===== config.mk =====
export PLATFORM = ihp-sg13g2
export DESIGN_NAME = mem_bus_arbiter_flat
export DESIGN_NICKNAME = d
export VERILOG_FILES = /design/src/rtl/mem_bus_arbiter_pkg.sv /design/src/rtl/mem_bus_arbiter_if.sv /design/src/rtl/mem_bus_arbiter_prio_sel.sv /design/src/rtl/mem_bus_arbiter.sv /design/src/flat_wrapper.sv
export SDC_FILE = /design/constraint.sdc
export NUM_CORES = 1
export LEC_CHECK = 0
export ABC_AREA = 1
export ABC_CLOCK_PERIOD_IN_PS = 900
export BUFFER_PORTS_ARGS = -buffer_cell sg13g2_buf_2
export CORE_ASPECT_RATIO = 0.6
export CORE_MARGIN = 24
export CORE_UTILIZATION = 47
export CTS_BUF_LIST = sg13g2_buf_8
export CTS_CLUSTER_DIAMETER = 40
export DETAILED_ROUTE_END_ITERATION = 10
export PLACE_DENSITY = 0.79
export SETUP_SLACK_MARGIN = 0.5
export SLEW_MARGIN = 15
export SYNTH_ARGS = -nofsm -noshare
export SYNTH_HDL_FRONTEND = slang
export SYNTH_SLANG_ARGS = --single-unit

===== constraint.sdc =====
create_clock -name eclk -period 0.9 [get_ports eclk]
set_input_delay 0.135 -clock eclk [delete_from_list [all_inputs] [get_ports eclk]]
set_output_delay 0.135 -clock eclk [all_outputs]
set_load 0.02 [all_outputs]

===== src/rtl/mem_bus_arbiter_pkg.sv =====
// ---------------------------------------------------------------------------
// mem_bus_arbiter_pkg
// Shared definitions for the unified-memory bus arbiter:
//   - memory command codes driven on mem_rw
//   - arbiter FSM state encoding
//   - default parameter values and an index-width helper
// No ports (package).
// ---------------------------------------------------------------------------
package mem_bus_arbiter_pkg;

    localparam logic [1:0] MEM_IDLE = 2'b00;
    localparam logic [1:0] MEM_RD   = 2'b01;
    localparam logic [1:0] MEM_WR   = 2'b10;

    typedef enum logic [1:0] {
        ST_IDLE   = 2'd0,
        ST_ACCESS = 2'd1,
        ST_DONE   = 2'd2
    } arbState_t;

    localparam int DEF_N_REQ      = 3;
    localparam int DEF_AW         = 8;
    localparam int DEF_DW         = 8;
    localparam int DEF_MEM_LAT    = 1;
    localparam int DEF_STARVE_MAX = 4;

    // A single requester still needs a one-bit owner index.
    function automatic int idxWidth(input int n);
        return (n > 1) ? $clog2(n) : 1;
    endfunction

endpackage


===== src/rtl/mem_bus_arbiter_if.sv =====
// ---------------------------------------------------------------------------
// mem_bus_arbiter_if
// Bundles the requester handshake and the memory-side bus of the arbiter.
//   Requester side : req, we, addr, wdata (packed per requester) -> gnt, ack, rdata
//   Memory side    : mem_addr, mem_rw, mem_wdata -> mem_rdata
//   Status         : busy, owner
// Modports:
//   slave  - the arbiter itself
//   master - the environment (requesters plus the memory cell)
// ---------------------------------------------------------------------------
interface mem_bus_arbiter_if
    import mem_bus_arbiter_pkg::*;
#(
    parameter int N_REQ = DEF_N_REQ,
    parameter int AW    = DEF_AW,
    parameter int DW    = DEF_DW
) ();

    localparam int IDX_W = idxWidth(N_REQ);

    logic [N_REQ-1:0]    req;
    logic [N_REQ-1:0]    we;
    logic [N_REQ*AW-1:0] addr;
    logic [N_REQ*DW-1:0] wdata;
    logic [N_REQ-1:0]    gnt;
    logic [N_REQ-1:0]    ack;
    logic [DW-1:0]       rdata;
    logic [AW-1:0]       mem_addr;
    logic [1:0]          mem_rw;
    logic [DW-1:0]       mem_wdata;
    logic [DW-1:0]       mem_rdata;
    logic                busy;
    logic [IDX_W-1:0]    owner;

    modport slave (
        input  req, we, addr, wdata, mem_rdata,
        output gnt, ack, rdata, mem_addr, mem_rw, mem_wdata, busy, owner
    );

    modport master (
        output req, we, addr, wdata, mem_rdata,
        input  gnt, ack, rdata, mem_addr, mem_rw, mem_wdata, busy, owner
    );

endinterface


===== src/rtl/mem_bus_arbiter_prio_sel.sv =====
// ---------------------------------------------------------------------------
// mem_bus_prio_sel
// Combinational two-level priority selector.
//   req_i       : active requests
//   starved_i   : requests that have waited long enough to be boosted
//   winOneHot_o : one-hot winner (all zero when nothing requests)
//   winIdx_o    : index of the winner
// Starved requesters form the candidate set whenever any exists; within the
// candidate set the lowest index wins.
// ---------------------------------------------------------------------------
module mem_bus_prio_sel
    import mem_bus_arbiter_pkg::*;
#(
    parameter  int N_REQ = DEF_N_REQ,
    localparam int IDX_W = idxWidth(N_REQ)
) (
    input  logic [N_REQ-1:0] req_i,
    input  logic [N_REQ-1:0] starved_i,
    output logic [N_REQ-1:0] winOneHot_o,
    output logic [IDX_W-1:0] winIdx_o
);

    logic [N_REQ-1:0] candidates;

    // Walk from the top index down so the lowest-index candidate is the last
    // one written and therefore wins.
    always_comb begin
        candidates  = (|(starved_i & req_i)) ? (starved_i & req_i) : req_i;
        winOneHot_o = '0;
        winIdx_o    = '0;
        for (int i = N_REQ - 1; i >= 0; i--) begin
            if (candidates[i]) begin
                winOneHot_o    = '0;
                winOneHot_o[i] = 1'b1;
                winIdx_o       = IDX_W'(i);
            end
        end
    end

endmodule


===== src/rtl/mem_bus_arbiter.sv =====
// ---------------------------------------------------------------------------
// mem_bus_arbiter
// Shares one unified instruction/data memory between N_REQ requesters.
// Each transaction: arbitrate in IDLE, hold the memory command for MEM_LAT
// cycles in ACCESS, pulse ack for one cycle in DONE. A requester that has
// waited STARVE_MAX cycles is boosted ahead of the fixed priority order.
// Ports:
//   eclk  : system clock, all state updates on the rising edge
//   reset : synchronous, active-high
//   bus   : mem_bus_arbiter_if.slave (requester handshake + memory bus)
// All outputs are registered.
// ---------------------------------------------------------------------------
module mem_bus_arbiter
    import mem_bus_arbiter_pkg::*;
#(
    parameter int N_REQ      = DEF_N_REQ,
    parameter int AW         = DEF_AW,
    parameter int DW         = DEF_DW,
    parameter int MEM_LAT    = DEF_MEM_LAT,
    parameter int STARVE_MAX = DEF_STARVE_MAX
) (
    input logic              eclk,
    input logic              reset,
    mem_bus_arbiter_if.slave bus
);

    localparam int IDX_W = idxWidth(N_REQ);
    localparam int LAT_W = $clog2(MEM_LAT + 1);
    localparam int CNT_W = $clog2(STARVE_MAX + 1);
    localparam logic [LAT_W-1:0] LAT_LAST = LAT_W'(MEM_LAT - 1);
    localparam logic [CNT_W-1:0] CNT_SAT  = CNT_W'(STARVE_MAX);

    arbState_t        state_q, state_d;
    logic [LAT_W-1:0] latCnt_q, latCnt_d;
    logic [CNT_W-1:0] waitCnt_q [N_REQ];
    logic [CNT_W-1:0] waitCnt_d [N_REQ];
    logic [N_REQ-1:0] gnt_q, gnt_d;
    logic [N_REQ-1:0] ack_q, ack_d;
    logic [DW-1:0]    rdata_q, rdata_d;
    logic [AW-1:0]    memAddr_q, memAddr_d;
    logic [1:0]       memRw_q, memRw_d;
    logic [DW-1:0]    memWdata_q, memWdata_d;
    logic             busy_q, busy_d;
    logic [IDX_W-1:0] owner_q, owner_d;

    logic [N_REQ-1:0] starved;
    logic [N_REQ-1:0] winOneHot;
    logic [IDX_W-1:0] winIdx;

    always_comb begin
        for (int i = 0; i < N_REQ; i++) begin
            starved[i] = bus.req[i] && (waitCnt_q[i] >= CNT_SAT);
        end
    end

    mem_bus_prio_sel #(.N_REQ(N_REQ)) u_prioSel (
        .req_i       (bus.req),
        .starved_i   (starved),
        .winOneHot_o (winOneHot),
        .winIdx_o    (winIdx)
    );

    // FSM next state and output-register updates. gnt and ack default low so
    // they only ever pulse for the single cycle that sets them.
    always_comb begin
        state_d    = state_q;
        latCnt_d   = latCnt_q;
        gnt_d      = '0;
        ack_d      = '0;
        rdata_d    = rdata_q;
        memAddr_d  = memAddr_q;
        memRw_d    = memRw_q;
        memWdata_d = memWdata_q;
        busy_d     = busy_q;
        owner_d    = owner_q;
        case (state_q)
            ST_IDLE: begin
                if (|bus.req) begin
                    memAddr_d  = bus.addr[winIdx * AW +: AW];
                    memWdata_d = bus.wdata[winIdx * DW +: DW];
                    memRw_d    = bus.we[winIdx] ? MEM_WR : MEM_RD;
                    gnt_d      = winOneHot;
                    owner_d    = winIdx;
                    latCnt_d   = '0;
                    busy_d     = 1'b1;
                    state_d    = ST_ACCESS;
                end
            end
            ST_ACCESS: begin
                if (latCnt_q == LAT_LAST) begin
                    if (memRw_q == MEM_RD) begin
                        rdata_d = bus.mem_rdata;
                    end
                    memRw_d         = MEM_IDLE;
                    ack_d[owner_q]  = 1'b1;
                    state_d         = ST_DONE;
                end else begin
                    latCnt_d = latCnt_q + LAT_W'(1);
                end
            end
            ST_DONE: begin
                busy_d  = 1'b0;
                state_d = ST_IDLE;
            end
            default: begin
                state_d = ST_IDLE;
            end
        endcase
    end

    // Wait counters: a pending requester that is not the current winner ages
    // by one per cycle and saturates. In IDLE the winner is the one being
    // granted now; in ACCESS/DONE it is the registered owner.
    always_comb begin
        for (int i = 0; i < N_REQ; i++) begin
            if (!bus.req[i] ||
                ((state_q == ST_IDLE) ? winOneHot[i] : (owner_q == IDX_W'(i)))) begin
                waitCnt_d[i] = '0;
            end else if (waitCnt_q[i] != CNT_SAT) begin
                waitCnt_d[i] = waitCnt_q[i] + CNT_W'(1);
            end else begin
                waitCnt_d[i] = waitCnt_q[i];
            end
        end
    end

    // State and output registers; reset overrides everything, including an
    // access in flight, so no ack is produced for a cut-off transaction.
    always_ff @(posedge eclk) begin
        if (reset) begin
            state_q    <= ST_IDLE;
            latCnt_q   <= '0;
            gnt_q      <= '0;
            ack_q      <= '0;
            rdata_q    <= '0;
            memAddr_q  <= '0;
            memRw_q    <= MEM_IDLE;
            memWdata_q <= '0;
            busy_q     <= 1'b0;
            owner_q    <= '0;
            for (int i = 0; i < N_REQ; i++) begin
                waitCnt_q[i] <= '0;
            end
        end else begin
            state_q    <= state_d;
            latCnt_q   <= latCnt_d;
            gnt_q      <= gnt_d;
            ack_q      <= ack_d;
            rdata_q    <= rdata_d;
            memAddr_q  <= memAddr_d;
            memRw_q    <= memRw_d;
            memWdata_q <= memWdata_d;
            busy_q     <= busy_d;
            owner_q    <= owner_d;
            for (int i = 0; i < N_REQ; i++) begin
                waitCnt_q[i] <= waitCnt_d[i];
            end
        end
    end

    assign bus.gnt       = gnt_q;
    assign bus.ack       = ack_q;
    assign bus.rdata     = rdata_q;
    assign bus.mem_addr  = memAddr_q;
    assign bus.mem_rw    = memRw_q;
    assign bus.mem_wdata = memWdata_q;
    assign bus.busy      = busy_q;
    assign bus.owner     = owner_q;

endmodule

===== src/flat_wrapper.sv =====
// flat-port wrapper written by rule: the top's interface ports become plain ports
module mem_bus_arbiter_flat import mem_bus_arbiter_pkg::*;
#(
    parameter int N_REQ      = DEF_N_REQ,
    parameter int AW         = DEF_AW,
    parameter int DW         = DEF_DW,
    parameter int MEM_LAT    = DEF_MEM_LAT,
    parameter int STARVE_MAX = DEF_STARVE_MAX
)
  (eclk, reset, bus_req, bus_we, bus_addr, bus_wdata, bus_mem_rdata, bus_gnt, bus_ack, bus_rdata, bus_mem_addr, bus_mem_rw, bus_mem_wdata, bus_busy, bus_owner);
  mem_bus_arbiter_if #(.N_REQ(N_REQ), .AW(AW), .DW(DW)) bus_i ();
  input logic eclk;
  input logic reset;
  input wire logic [$bits(bus_i.req)-1:0] bus_req;
  input wire logic [$bits(bus_i.we)-1:0] bus_we;
  input wire logic [$bits(bus_i.addr)-1:0] bus_addr;
  input wire logic [$bits(bus_i.wdata)-1:0] bus_wdata;
  input wire logic [$bits(bus_i.mem_rdata)-1:0] bus_mem_rdata;
  output wire logic [$bits(bus_i.gnt)-1:0] bus_gnt;
  output wire logic [$bits(bus_i.ack)-1:0] bus_ack;
  output wire logic [$bits(bus_i.rdata)-1:0] bus_rdata;
  output wire logic [$bits(bus_i.mem_addr)-1:0] bus_mem_addr;
  output wire logic [$bits(bus_i.mem_rw)-1:0] bus_mem_rw;
  output wire logic [$bits(bus_i.mem_wdata)-1:0] bus_mem_wdata;
  output wire logic [$bits(bus_i.busy)-1:0] bus_busy;
  output wire logic [$bits(bus_i.owner)-1:0] bus_owner;
  assign bus_i.req = bus_req;
  assign bus_i.we = bus_we;
  assign bus_i.addr = bus_addr;
  assign bus_i.wdata = bus_wdata;
  assign bus_i.mem_rdata = bus_mem_rdata;
  assign bus_gnt = bus_i.gnt;
  assign bus_ack = bus_i.ack;
  assign bus_rdata = bus_i.rdata;
  assign bus_mem_addr = bus_i.mem_addr;
  assign bus_mem_rw = bus_i.mem_rw;
  assign bus_mem_wdata = bus_i.mem_wdata;
  assign bus_busy = bus_i.busy;
  assign bus_owner = bus_i.owner;
  mem_bus_arbiter #(.N_REQ(N_REQ), .AW(AW), .DW(DW), .MEM_LAT(MEM_LAT), .STARVE_MAX(STARVE_MAX)) u_core (.eclk(eclk), .reset(reset), .bus(bus_i));
endmodule

After elaboration in Yosys (flattened, before gate mapping)
Memory sizes are Yosys's and may differ from the RTL's.
Cells that the tools add are included.

storage, ports and cells
  register bits = 38
  output and inout bits = 35
  bits in latches = 0
  bits in read-only memories = 0
  RAM bits = 9
  memories kept = 1

cells by class
  multiplexer cells = 38
  shifts and indexed selects = 2
  divide/modulo/power cells = 0
  equality and inequality tests = 10
  magnitude comparators = 6
  multipliers = 0
  $add $sub $neg = 4
  reductions and logical operators = 24
  bitwise gates (word level) = 8

memory list
  name              depth  width  rd ports  clocked after Yosys merged registers in  wr ports  RTL line               source
  u_core.waitCnt_q  3      3      3         0                                        3         mem_bus_arbiter.sv:35  logic [CNT_W-1:0] waitCnt_q [N_REQ];

operators by type and width
  operator             number
  $shiftx 24x6->8      2
  $mux 3               13
  $mux 2               8
  $reduce_or 3->1      4
  $mux 1               11
  $add 3x1->3 const B  3
  $ge 3x3->1 const B   3
  $ne 3x3->1 const B   3
  $pmux 2 s2           2
  $reduce_and 2->1     4
  $eq 2x1->1 const B   3
  $lt 2x3->1 const B   2
  $reduce_and 3->1     2
  $eq 2x2->1 const B   2
  $logic_and 1x1->1    4
  $logic_not 2->1      2
  $not 1->1            4
  $pmux 1 s2           2
  $reduce_bool 2->1    2
  $and 3x3->3          1
  $logic_not 1->1      3
  $logic_or 1x1->1     3
  $or 1x1->1           3
  $bmux 1 s2           1
  5 further kinds      5

Logic depth before layout (Yosys ltp)
Gate-level depths: netlist of run 1.

  word-level depth = 13
  mapped depth = 11
  gate-level depth less buffers = 10

Hierarchy
From an unflattened synthesis of run 1, not the netlist that was laid out.

unflattened totals
  cells, all modules = 374
  area, all modules = 4840.8 um^2

modules (own cells, without submodules)
  module            sequential area each (um^2)  cells each  instances  area an instance (um^2)
  mem_bus_arbiter   2253.5                       357         1          4686.6
  mem_bus_prio_sel  0.0                          17          1          154.2

Worst setup path after synthesis of run 1
No wires, ideal clock.

  kind = reg-to-reg
  start point = memory u_core.waitCnt_q[0][5] in the netlist's numbering
  end point = register u_core.memWdata_q[6], in the netlist u_core.bus.mem_wdata[6]
  cell stages (with the launch flop) = 12
  period minus slack after synthesis = 0.930 ns
  library setup time = 0.117 ns
  slack = -0.030 ns
  required time = 0.783 ns
  arrival = 0.813 ns
  cells stage by stage = dfrbpq_1 nand2_2 nand3_1 nand2_1 nand2_2 nand2_2 inv_4 buf_8 nand2_1 nand3_1 nand2_1 nand2_1

RTL lines
  item                  RTL line                source
  from (decl)           mem_bus_arbiter.sv:35
  to (signal assigned)  mem_bus_arbiter.sv:152  memWdata_q <= memWdata_d;
  to (decl)             mem_bus_arbiter.sv:42   logic [DW-1:0] memWdata_q, memWdata_d;

==> results of run 1 <==
worst reg2reg max path, stage delays in order, from the launching register on:
cell and delay [ps]:
dfrbpq_2 200, inv_2 40, nand4_1 160, nand2_2 100, nand2_2 150, buf_4 150, nand2_1 50, nand3_1 100
nand3_1 70, nand2_1 60
power by group:
group / internal [W] / switching [W]
combinational: 0.000517 / 0.000441
sequential: 0.00297 / 0.0000739
clock: 0.000759 / 0.000561
repair_timing:
action	CTS	global route
pin swaps	14	15
setup buffers	27	16
setup endpoints to repair	81	81
resized for setup	82	16
kinds of logic after synthesis:
family | after synthesis | synth area share
other | 1 | 0.00162
flip-flops | 46 | 0.503
AO/OA/AOI/OAI | 41 | 0.0963
AND/OR/NAND/NOR | 161 | 0.294
buffers and inverters | 51 | 0.0955
XOR/XNOR | 3 | 0.00971
worst paths after layout:
check	start	to	slack, ps	depth (start not counted)
worst max register to register	u_core.waitCnt_q[0][5]	u_core.bus.mem_rw[1]	-300	9
worst min register to register	u_core.waitCnt_q[0][6]	u_core.waitCnt_q[0][6]	280	1
worst min-delay path	bus_mem_rdata[5]	u_core.bus.rdata[5]	190	3
worst max-delay path	u_core.waitCnt_q[0][5]	u_core.bus.mem_rw[1]	-300	9
metal layers:
metal	global-route usage	share of wire	up-vias
Metal1	-	-	1421
Metal2	0.203	0.55	1293
Metal3	0.122	0.41	108
Metal4	0	0.048	0
Metal5	0	0	-
cells in the mapped netlist:
library cell  number  area (µm²)
a21o_1             3        38.1
a21oi_1           17         154
a21oi_2            9         131
and3_1             2        25.4
buf_1              2        14.5
buf_2              2        18.1
buf_4              1        14.5
buf_8              6         142
dfrbpq_1          46        2250
inv_1             34         185
inv_2              3        21.8
inv_4              3        32.7
nand2_1           88         639
nand2_2           10         109
nand2b_1           2        18.1
nand3_1           28         254
nand3b_1           1        12.7
nand4_1            1        10.9
nor2_1            13        94.3
nor2_2             4        43.5
nor2b_1            2        18.1
nor2b_2            1        12.7
nor3_1             9        81.6
o21ai_1           12         109
tiehi              1        7.26
xnor2_1            2        29.0
xor2_1             1        14.5
layout make-up:
cell class                      count  area share
Timing Repair Buffer              189       0.316
Sequential cell                    46       0.313
Multi-Input combinational cell    205       0.258
Tie cell                           46      0.0451
Inverter                           40      0.0331
Clock buffer                        9      0.0286
Clock inverter                      7     0.00514
registers in the layout, summed over array words and instances (netlist names):
name	flops
u_core.bus.ack	3
u_core.bus.busy	1
u_core.bus.gnt	3
u_core.bus.mem_addr	8
u_core.bus.mem_rw	2
u_core.bus.mem_wdata	8
u_core.bus.owner	2
u_core.bus.rdata	8
u_core.state_q	2
u_core.waitCnt_q	9
metrics by stage:
stage | TNS [ps] | area, µm² | hold WS [ps] | worst slack [ps] | power, W
floorplan | -338 | 4920 | 188 | -21.6 | 0.00337
global placement | -3600 | 6110 | 261 | -171 | 0.00367
detailed placement | -5010 | 6110 | 262 | -219 | 0.00369
CTS | -3770 | 7230 | 162 | -163 | 0.00525
global route | -10100 | 7410 | 160 | -349 | 0.00550
finish | -7590 | 7410 | 186 | -302 | 0.00532
==> results by stage, run 1 <==
Synth:
- The number of unique standard cell types used by synthesis is 27.
- After synthesis the netlist holds a flip-flop and latch count of 46.
- The instance count of the mapped netlist is roughly 300.
- The synthesis warning total is 2.
- Averaged over all synthesized cells, the footprint is around 15 µm².
- The combined area of all synthesized cells is around 0.0045 mm².
- Of the synthesized area, sequential elements account for 0.503.

Cells and area:
- In the layout the commonest cells are 79 x nand2_1, 78 x buf_2, 60 x buf_1.
- The count of placed standard cells in the final layout, fillers left out is between 500 and 600.
- Of the cells placed in the final design, the portion with a size suffix greater than 1 is 0.426.
- Leaving out fill and tap cells, the most frequent cell in the layout is nand2_1.
- Summing all flip-flop and latch instances after layout gives ~0.0023 mm².
- The area added between synthesis and finish is 65.3%.
- The final-layout fill cell count is roughly 330.
- The area of the multi-input gates is ~0.0019 mm².
- The number of diodes added for antenna fixing is 0.
- The net count of the finished layout is 601.
- Measured on the finished design, the core utilization comes to 0.820.

Floorplanning:
- The die outline area is around 0.022 mm².
- The die is approximately 170 µm wide.
- The floorplan has 19 rows.
- The die boundary height is 124 µm.
- Across the placement rows, the number of tap cells is 0.
- The initial core utilization is 0.496.
- The region available for standard cell placement spans about 0.0090 mm².
- The I/O pin count is 99.

Route:
- The total wire length is around 14000 µm.
- For this block, wires on Metal2 add up to about 7600 µm.
- The number of vias per cell after detailed routing is about 5.2.
- Before antenna repair, the detailed router went through 4 iterations.
- The DRC violation count after routing is 0.
- The total number of vias is roughly 2800.
- In this run the remaining antenna-violating nets after routing total 0.
- The count of routing violations after the opening detailed-route iteration is roughly 140.
- The Metal4 layer wire length in the routed design is roughly 670 µm.
- After detailed routing, the average wire length per cell comes to roughly 26 µm.
- The routed design uses ~5700 µm of Metal3 wire.

Timing:
- The hold violation count in the final report is 0.
- The transition time of the tightest slew-check pin is 190 ps.
- Dividing the final minimum period by the clock period gives 1.34.
- The routed design could run at a clock period as short as about 1200 ps.
- Setup slack on the critical path of the routed design comes to -302 ps.
- Setup violations remaining at the end of the flow were counted as 40.
- Across the routed clock network, the largest skew measured is 4.29 ps.
- The worst slew margin relative to its limit is 0.924.
- Setup repair after global routing could not meet its margin everywhere.
- The number of max-slew violations in the final report is 0.
- The number of max-fanout violations in the final report is 0.
- For this run, the top clock speed supported by timing is roughly 830 MHz.

Place:
- The number of buffer cells added on primary ports is 98.
- The placed wire-length estimate is 9220 µm.
- The congestion estimate from routability-driven global placement came to around 0.58.
- The instance count after placement with tap cells included is 483.

Power and ir drop:
- The worst-case IR drop observed on VDD is between 15 and 20 mV.
- In this run the static leakage power is 184 nW.
- The cell area power density is between 700 and 800 mW/mm².

Clock tree:
- TritonCTS created 9 clock buffers.
- The H-tree was split into 3 levels.
- Clock latency on the worst-skew pair, taken at its later pin, is 180 ps.
- For this design, the sink count on the clock tree is 46.
- TritonCTS built the clock tree.
- Buffers inserted to repair hold after CTS numbered 0.
- After clock tree synthesis, the clock-pin slew on the worst setup and hold paths is about 30 ps.
- The root buffer cell chosen for the clock tree is buf_8.
- The clock passes through at most 2 buffers.

Global route:
- The global-route total usage across every layer is 0.0789.
- The total overflow left after global routing is 0.
- The initial antenna violation count is 0.
- The largest net degree at the start of global routing is 9.
- The via count of the first global-routing pass came to around 2700.
- The wire length of the first global-routing pass is ~19000 µm.

Critical path:
- STA classifies the critical path endpoint as a flop.
- In this design, the stage delay of the slowest critical-path cell is 200 ps.
- Of all nets on the critical path, the largest fanout is 8.
- The buffer and inverter count on the worst path is 2.
- The worst endpoint required time is approximately 960 ps.
- The critical path goes through inv_2, nand4_1, nand2_2, nand2_2, buf_4, nand2_1, nand3_1, nand3_1, nand2_1.
- The cell with the biggest individual delay on the critical path is dfrbpq_2.
- STA classifies the critical path startpoint as a flop.
- The largest delay contributor family on the critical path is simple AND/OR/NAND/NOR gates.
- The category of the most critical setup path is reg -> reg.
- Data arrives at the worst endpoint at around 1300 ps.

Status:
- The final reports fail on negative setup slack.
- The flow ran to the end, but the final reports show violations.

Run:
- The max-capacitance violation count is 0.

Hold path:
- The class of the worst hold path is in -> reg.
(Power assumes the default switching activity.)
==> inputs of run 2 (changes only) <==
- ABC_CLOCK_PERIOD_IN_PS: 900 -> 1300
- CORE_UTILIZATION: 47 -> 52
- PLACE_DENSITY: 0.79 -> 0.83
- clock period: 0.9 -> 1.3 ns (I/O delays scaled with it)
==> run 2 against run 1 <==
The run now ends clean. Count of clock-buffer cells in the layout did not move. Core utilization shrank 0.80 points. Fmax is 2.0% lower. Sequential power shrank 32%. Via count fell by 1.2%. Combinational power fell by 43%. Flip-flop and latch count unchanged. Cell count shrank 8.3%. Register-to-register slack better by 380 ps. Non-clock buffer count shrank 43. Global-route usage fell by 0.22 points. Critical path depth grew 3. Largest power group unchanged.
==> results by stage, run 2 (synthesis gave the netlist of run 1 again) <==
Critical path:
- STA classifies the critical path startpoint as a flop.
- The arrival time of data at the critical path endpoint is roughly 1300 ps.
- The worst-path maximum fanout is 8.
- The worst-case reg-to-reg path depth is 12.
- The worst endpoint required time is around 1300 ps.
- The worst setup path is captured at a flop.
- The category of the most critical setup path is reg -> reg.
- The launching instance or port of the critical path is u_core.waitCnt_q[0][5].
- The origin of the critical flop-to-flop path is u_core.waitCnt_q[0][5].

Cells and area:
- The footprint of the flip-flops and latches is around 0.0023 mm².
- The number of diodes added for antenna fixing is 0.
- Fill cells in the final layout number between 300 and 400.
- The library cells used most frequently in the layout, excluding fill and tap cells, are 104 x buf_2, 65 x nand2_1, 46 x tiehi.
- In the final layout, the share of cells above drive strength 1 is 0.398.
- The area added between synthesis and finish is 47.3%.
- The post-layout instance area is between 0.006 and 0.007 mm².
- The most flop-heavy register is u_core.waitCnt_q.
- The number of nets in the finished design is 558.
- The multi-input combinational cells in the finished layout cover a total of 0.00193 mm².
- The utilization after layout is 0.812.
- The flip-flop count of the largest register, all copies and words added is 9.
- The most common cell after layout, fill and taps aside is buf_2.

Floorplanning:
- The die outline area is approximately 0.020 mm².
- In this run the count of I/O pins placed on the die edge is 99.
- The number of tapcells is 0.
- The floorplan step set the die height to 120 µm.
- For this configuration, the core starts out at a cell density of 0.551.
- The die outline width is roughly 170 µm.
- The core area is ~0.008 mm².
- The site row count is 18.

Timing:
- The number of max-slew violations in the final report is 0.
- Between clock sinks in the finished design, the worst skew comes to 4.32 ps.
- The hold violation count in the final report is 0.
- The portion of the clock cycle consumed by the worst path in the final layout is 0.944.
- The final critical path time including I/O delays and setup is 1230 ps.
- The number of max-fanout violations in the final report came to 0.
- Setup repair after global routing could not meet its margin everywhere.
- The final number of setup-violating endpoints is 0.
- The worst slew margin relative to its limit is 0.910.
- The transition time of the tightest slew-check pin is roughly 220 ps.
- Based on the critical path, the design can be clocked at up to 815 MHz.

Power and ir drop:
- The maximum ir drop on the vdd rail is roughly 12 mV.
- The design draws roughly 0.0035 W.
- The analysis attributes to cell leakage a power of approximately 150 nW.
- The cell area power density is ~530 mW/mm².

Route:
- The first-pass iteration count of the detailed router is 4.
- After detailed routing, the number of remaining DRC violations is 0.
- After the first detailed-routing iteration, the DRC count stood at 218.
- The total wire length is roughly 14000 µm.
- The total number of vias is ~2800.
- In the routed layout, each cell is associated on average with a via count of 5.61.
- Dividing the detail-routed wire length by the instance count gives 27.7 µm.
- The number of routed nets with antenna violations is 0.

Clock tree:
- In this run the deepest clock path goes through 2 buffers.
- The number of CTS-inserted buffers is 9.
- The clock root buffer master is buf_8.
- The number of H-tree levels is 3.
- The clock transition at the registers of the reported paths is ~30 ps.
- The TritonCTS clock tree is done.
- For the worst-skew pair, the clock arrives at the later sink with an insertion delay of ~170 ps.
- Counting every sink on the clock net gives between 40 and 50.

Hold path:
- Along the worst hold path, the cell count comes to 2.
- In this run the worst hold path is classified as in -> reg.
- The beginning of the worst hold path is reset.

Status:
- The run finished with clean final reports.

Place:
- At the end of routability-driven placement, the weighted congestion stood at around 0.57.
- The placed wire-length estimate is 8480 µm.
- The placed instances occupy a cell area of 0.00568 mm².
- The count of buffers added on input and output ports is 98.

Global route:
- The first global-routing pass estimated approximately 17000 µm of wire.
- Summed over all layers, the global routing overflow is 0.
- In the global route stage, overall resource usage came out at 0.0767.
- The initial antenna violation count is 0.
- The via count of the first global-routing pass is 2619.
- The largest net degree at the start of global routing is 9.

Run:
- Max-cap violations in this run came to 0.
==> run 2: cell count changes in the layout (fill, tap and decap cells not counted), moves of 5 or more <==
cell / change
nand2_2: +14
dfrbpq_2: -33
dfrbpq_1: +33
buf_8: -40
a21oi_2: -5
a21oi_1: +5
buf_1: -35
nand2_1: -14
buf_2: +26
==> run 2: worst max-delay path: stages, from the launching register on <==
cell      delay, ps
dfrbpq_2        190
nand2_2          60
nand3_1         130
nand2_1          80
nand2_2          90
nand2_2          60
buf_8           100
inv_8            40
buf_16           80
nand2_2          30
nand3_1          80
nand2_1          60
nand2_1          70
==> run 2: cell type report <==
| type | instances | area share |
|---|---|---|
| clock inverter | 5 | 0.00412 |
| tie | 46 | 0.0505 |
| multi-input combinational | 205 | 0.292 |
| inverter | 40 | 0.0374 |
| clock buffer | 9 | 0.0321 |
| timing repair buffer | 146 | 0.241 |
| sequential | 46 | 0.342 |
==> run 2: final timing paths <==
path	slack (ps)	endpoint
max	70	u_core.bus.mem_wdata[2]
min	200	u_core.bus.busy
max reg2reg	70	u_core.bus.mem_wdata[2]
min reg2reg	270	u_core.waitCnt_q[0][3]
==> run 2: routing by layer <==
metal   wire length [µm]  GRT usage
Metal2              7080      0.184
Metal3              5420      0.123
Metal4              1220    0.00891
Metal5                36          0
==> run 2: timing repair <==
item | in CTS | in global routing
endpoints found under the setup margin | 40 | 41
gates resized for setup | 30 | 36
pin swaps | 19 | 17
hold buffers | 0 | 0
setup buffers | 20 | 13
==> run 2: through the flow <==
stage / hold slack [ps] / TNS [ps] / setup slack, ps / std cells
2_1_floorplan: 248 / 0 / 365 / 348
3_3_place_gp: 264 / 0 / 105 / 450
3_5_place_dp: 270 / 0 / 3.80 / 450
4_1_cts: 153 / 0 / 259 / 484
5_1_grt: 170 / -0.837 / -0.837 / 497
6_report: 195 / 0 / 73.4 / 497
==> run 2: power by group <==
part / internal (W) / switching (W)
Clock: 0.000520 / 0.000366
Combinational: 0.000242 / 0.000304
Sequential: 0.00203 / 0.0000364
==> inputs of run 3 (changes only) <==
- ABC_AREA: 1 -> unset
- CORE_UTILIZATION: 52 -> 51
- PLACE_DENSITY: 0.83 -> 0.84
==> run 3 against run 2 <==
Fmax increased by 16%. Clock skew decreased by 0.92 ps. Cell count decreased by 16%. First-iteration DRC count decreased by 36%. Synthesized area decreased by 9.8%. Critical path depth decreased by 6. Core utilization about the same. Critical path type unchanged. Global-route usage decreased by 0.57 points. Via count decreased by 23%. Sequential power about the same. Register-to-register slack improved by 170 ps. Largest power group unchanged. Combinational power decreased by 21%.
==> results by stage, run 3 <==
Global route:
- The via count of the first global-routing pass is roughly 2200.
- The overflow left after global routing is 0.
- The initial antenna violation count was 0.
- The global-route total usage across every layer is 0.0710.
- The Metal2 usage in global routing is 0.178.
- The peak-usage layer in the global routing report is Metal2.
- The Metal4 capacity usage during global routing is 0.
- Entering global routing, the biggest net connects 9 pins.
- In the global route stage, Metal3 resource usage came out at 0.113.
- The first global-routing pass estimated 14900 µm of wire.

Cells and area:
- Of the cells placed in the final design, the portion with a size suffix greater than 1 is 0.434.
- The most common cell after layout, fill and taps aside is buf_2.
- The register with the most flip-flops in the layout has 9 of them.
- From synthesis to final layout, the design area changed by 48.2%.
- Leaving out fill and tap cells, the most frequent cells in the layout are 110 x buf_2, 46 x tiehi, 41 x dfrbpq_1.
- The utilization after layout is 0.812.
- Fill cells in the final layout number roughly 290.
- The finished cells cover approximately 0.006 mm².
- u_core.waitCnt_q holds more flip-flops than any other register.
- The number of diodes added for antenna fixing is 0.
- For this run, the post-layout net count is between 400 and 500.

Power and ir drop:
- VDD sags by at most ~8.3 mV.
- The total power consumption of the routed design is approximately 0.0034 W.
- For this design the static power due to leakage is approximately 130 nW.
- For this design the ratio of total power to cell area is 565 mW/mm².

Floorplanning:
- The die boundary height is ~120 µm.
- The initial utilization of the core area, before any placement, comes to 0.548.
- During I/O placement, the number of pins put on the boundary was approximately 100.
- The core area is 0.00737 mm².
- In this run the horizontal extent of the chip is around 160 µm.
- The initialized floorplan defines 17 standard-cell rows.
- The die outline area is ~0.019 mm².
- The flow inserted 0 tap cells.

Synth:
- The synthesized netlist occupies a cell area of slightly above 0.004 mm².
- The instance count of the mapped netlist is 220.
- The synthesis warning total is 2.
- Of the total synthesized cell area, the portion taken by XOR and XNOR cells is 0.0215.
- Of the total synthesized cell area, the portion taken by AND, OR, NAND and NOR gates is 0.194.
- In the synthesized netlist the dominant register cell turns out to be dfrbpq_1.
- The multiplexer fraction of the synthesized cell area is 0.0763.
- For this run, the register share of the synthesized area comes to 0.558.
- In the post-synthesis netlist, the cell with the most instances is dfrbpq_1.
- The synthesized-area fraction occupied by ao, oa, aoi and oai cells is 0.107.
- The number of unique standard cell types used by synthesis is 32.
- Sorting the synthesized cells by area gives the leading types as dfrbpq_1 56%, mux2_1 7.6%, nand2_1 7.0%.
- The synthesized design contains between 40 and 50 register bits.
- The most area-hungry cell type in the Yosys netlist is dfrbpq_1.
- The proportion of netlist area held by the largest area contributor is 0.558.
- After synthesis, the most frequently instantiated cells are 46 x dfrbpq_1, 39 x nand2_1, 20 x a22oi_1.
- The average instance area after synthesis is approximately 18 µm².
- The dominant combinational cell family by area after synthesis is simple AND/OR/NAND/NOR gates.

Clock tree:
- The CTS sink count is 46.
- Counting the buffers created by CTS gives 9.
- The number of hold-repair buffers added at the cts stage is 0.
- At the later pin of the worst-skew pair, clock insertion delay measures ~170 ps.
- TritonCTS built the clock tree.
- Clock-pin slew was measured on the worst setup and hold paths at roughly 30 ps.
- The maximum root-to-sink buffer count is 2.
- The root buffer cell chosen for the clock tree is buf_8.
- The number of H-tree levels is 3.

Critical path:
- The capturing instance or port of the critical path is u_core.bus.mem_rw[0].
- The nature of the critical path startpoint is a flop.
- The cell with the biggest individual delay on the critical path is and4_2.
- The category of the most critical setup path is reg -> reg.
- The origin of the critical flop-to-flop path is u_core.waitCnt_q[0][8].
- The worst endpoint required time is 1350 ps.
- The most critical setup path has its startpoint at u_core.waitCnt_q[0][8].
- The critical path goes through inv_4, a221oi_1, and4_2, buf_2, a22oi_1, o21ai_1.
- The slack of the worst reg-to-reg path is between 200 and 250 ps.
- The endpoint identified for the worst register-to-register timing path is u_core.bus.mem_rw[0].
- The critical path endpoint category is a flop.
- STA puts the critical path data arrival time at 1100 ps.
- In this design, the stage delay of the slowest critical-path cell is roughly 280 ps.
- In this run the worst path has a maximum fanout of 6.
- For the worst flop-to-flop path, the logic depth is 6.

Place:
- The number of buffer cells added on primary ports is approximately 100.
- At the end of routability-driven placement, the weighted congestion stood at ~0.58.
- After detailed placement, the total cell area comes to approximately 0.0053 mm².
- After legalization and detailed placement, the total HPWL measured roughly 7900 µm.

Timing:
- The worst pin sits at a relative slew slack of 0.940.
- At the pin with the least slew margin, the transition time is about 150 ps.
- The final critical path time including I/O delays and setup is 1050 ps.
- The number of max-slew violations in the final report is 0.
- The number of max-fanout violations in the final report came to 0.
- Setup repair after global routing could not meet its margin everywhere.
- Setup violations remaining at the end of the flow were counted as 0.
- Between clock sinks in the finished design, the worst skew comes to roughly 3.4 ps.
- The summed negative setup slack over all endpoints is 0 ps.
- On the final layout, the worst hold slack is just under 200 ps.
- In the finished design, the share of the clock period the worst path needs comes to 0.810.
- Based on the critical path, the design can be clocked at up to approximately 950 MHz.
- The hold violation count in the final report came to 0.

Route:
- The total number of vias is about 2100.
- Once detail routing completed, the nets flagged for antenna violations numbered 0.
- The number of vias per cell after detailed routing is 5.16.
- The detailed router finished its first iteration with ~140 violations.
- The Metal3 layer wire length in the routed design is about 4400 µm.
- The first-pass iteration count of the detailed router is 4.
- Summed over all nets, wire length on Metal4 after detailed routing comes to approximately 360 µm.
- The wire length per cell after detailed routing is 25.1 µm.
- The total routed wire length on the Metal2 layer is about 5700 µm.
- The DRC violation count after routing is 0.
- After detailed routing, the total wire length is between 10000 and 15000 µm.

Hold path:
- The beginning of the worst hold path is bus_mem_rdata[0].
- The class of the worst hold path is in -> reg.

Run:
- Max-cap violations in this run came to 0.

Status:
- The flow ran to the end, and the final reports show no timing, DRC or antenna violations.
run 3: worst max-delay path, delay by kind of cell (launching register included):
kind	cells	cell delay (ps)
flip-flops	1	210
AO/OA/AOI/OAI	3	290
AND/OR/NAND/NOR	1	280
buffers and inverters	2	150
run 3: through the flow:
step / cells / setup slack [ps]
6_report: 415 / 247
5_1_grt: 415 / 171
4_1_cts: 404 / 250
3_5_place_dp: 373 / 85.7
3_3_place_gp: 373 / 123
2_1_floorplan: 265 / 239
run 3: worst min path at each step:
stage                                         to  slack (ps)  cells past startpoint
after CTS                    u_core.bus.rdata[5]         180                      3
after detailed placement  u_core.waitCnt_q[0][0]         280                      1
final                        u_core.bus.rdata[0]         190                      3
after global placement    u_core.waitCnt_q[0][0]         270                      1
after floorplan                u_core.bus.ack[1]         260                      1
after global routing         u_core.bus.rdata[0]         190                      3
run 3: cells by family (layout without fill, tap and decap cells):
| family | Yosys count | in the layout |
|---|---|---|
| xor+xnor | 6 | 6 |
| buf+inv | 18 | 168 |
| compound gates | 41 | 41 |
| other cells | 1 | 46 |
| flops | 46 | 46 |
| mux | 17 | 17 |
| simple gates | 91 | 91 |
run 3: area by class of cell:
type,count,area (µm²),share of cell area
repair buffers,142,1340,0.224
clock inverters,7,38.1,0.00636
multi-input cells,155,1740,0.291
inverters,10,61.7,0.0103
clock buffers,9,212,0.0354
flip-flops and latches,46,2260,0.378
tie cells,46,334,0.0557
run 3: power by group:
part           switching, W  internal, W
sequential        0.0000343      0.00203
clock              0.000361     0.000525
combinational      0.000231     0.000201
run 3: layer usage:
metal | vias to the layer above | share of wire
Metal1 | 1132 | -
Metal2 | 954 | 0.54
Metal3 | 57 | 0.42
Metal4 | 0 | 0.035
Metal5 | - | 0
run 3: what timing repair did:
| action | CTS | global route |
|---|---|---|
| setup endpoints to repair | 40 | 41 |
| setup buffers | 15 | 11 |
| pin swaps | 10 | 22 |
| gates resized for setup | 24 | 20 |
| endpoints found under the hold margin | 0 | 0 |
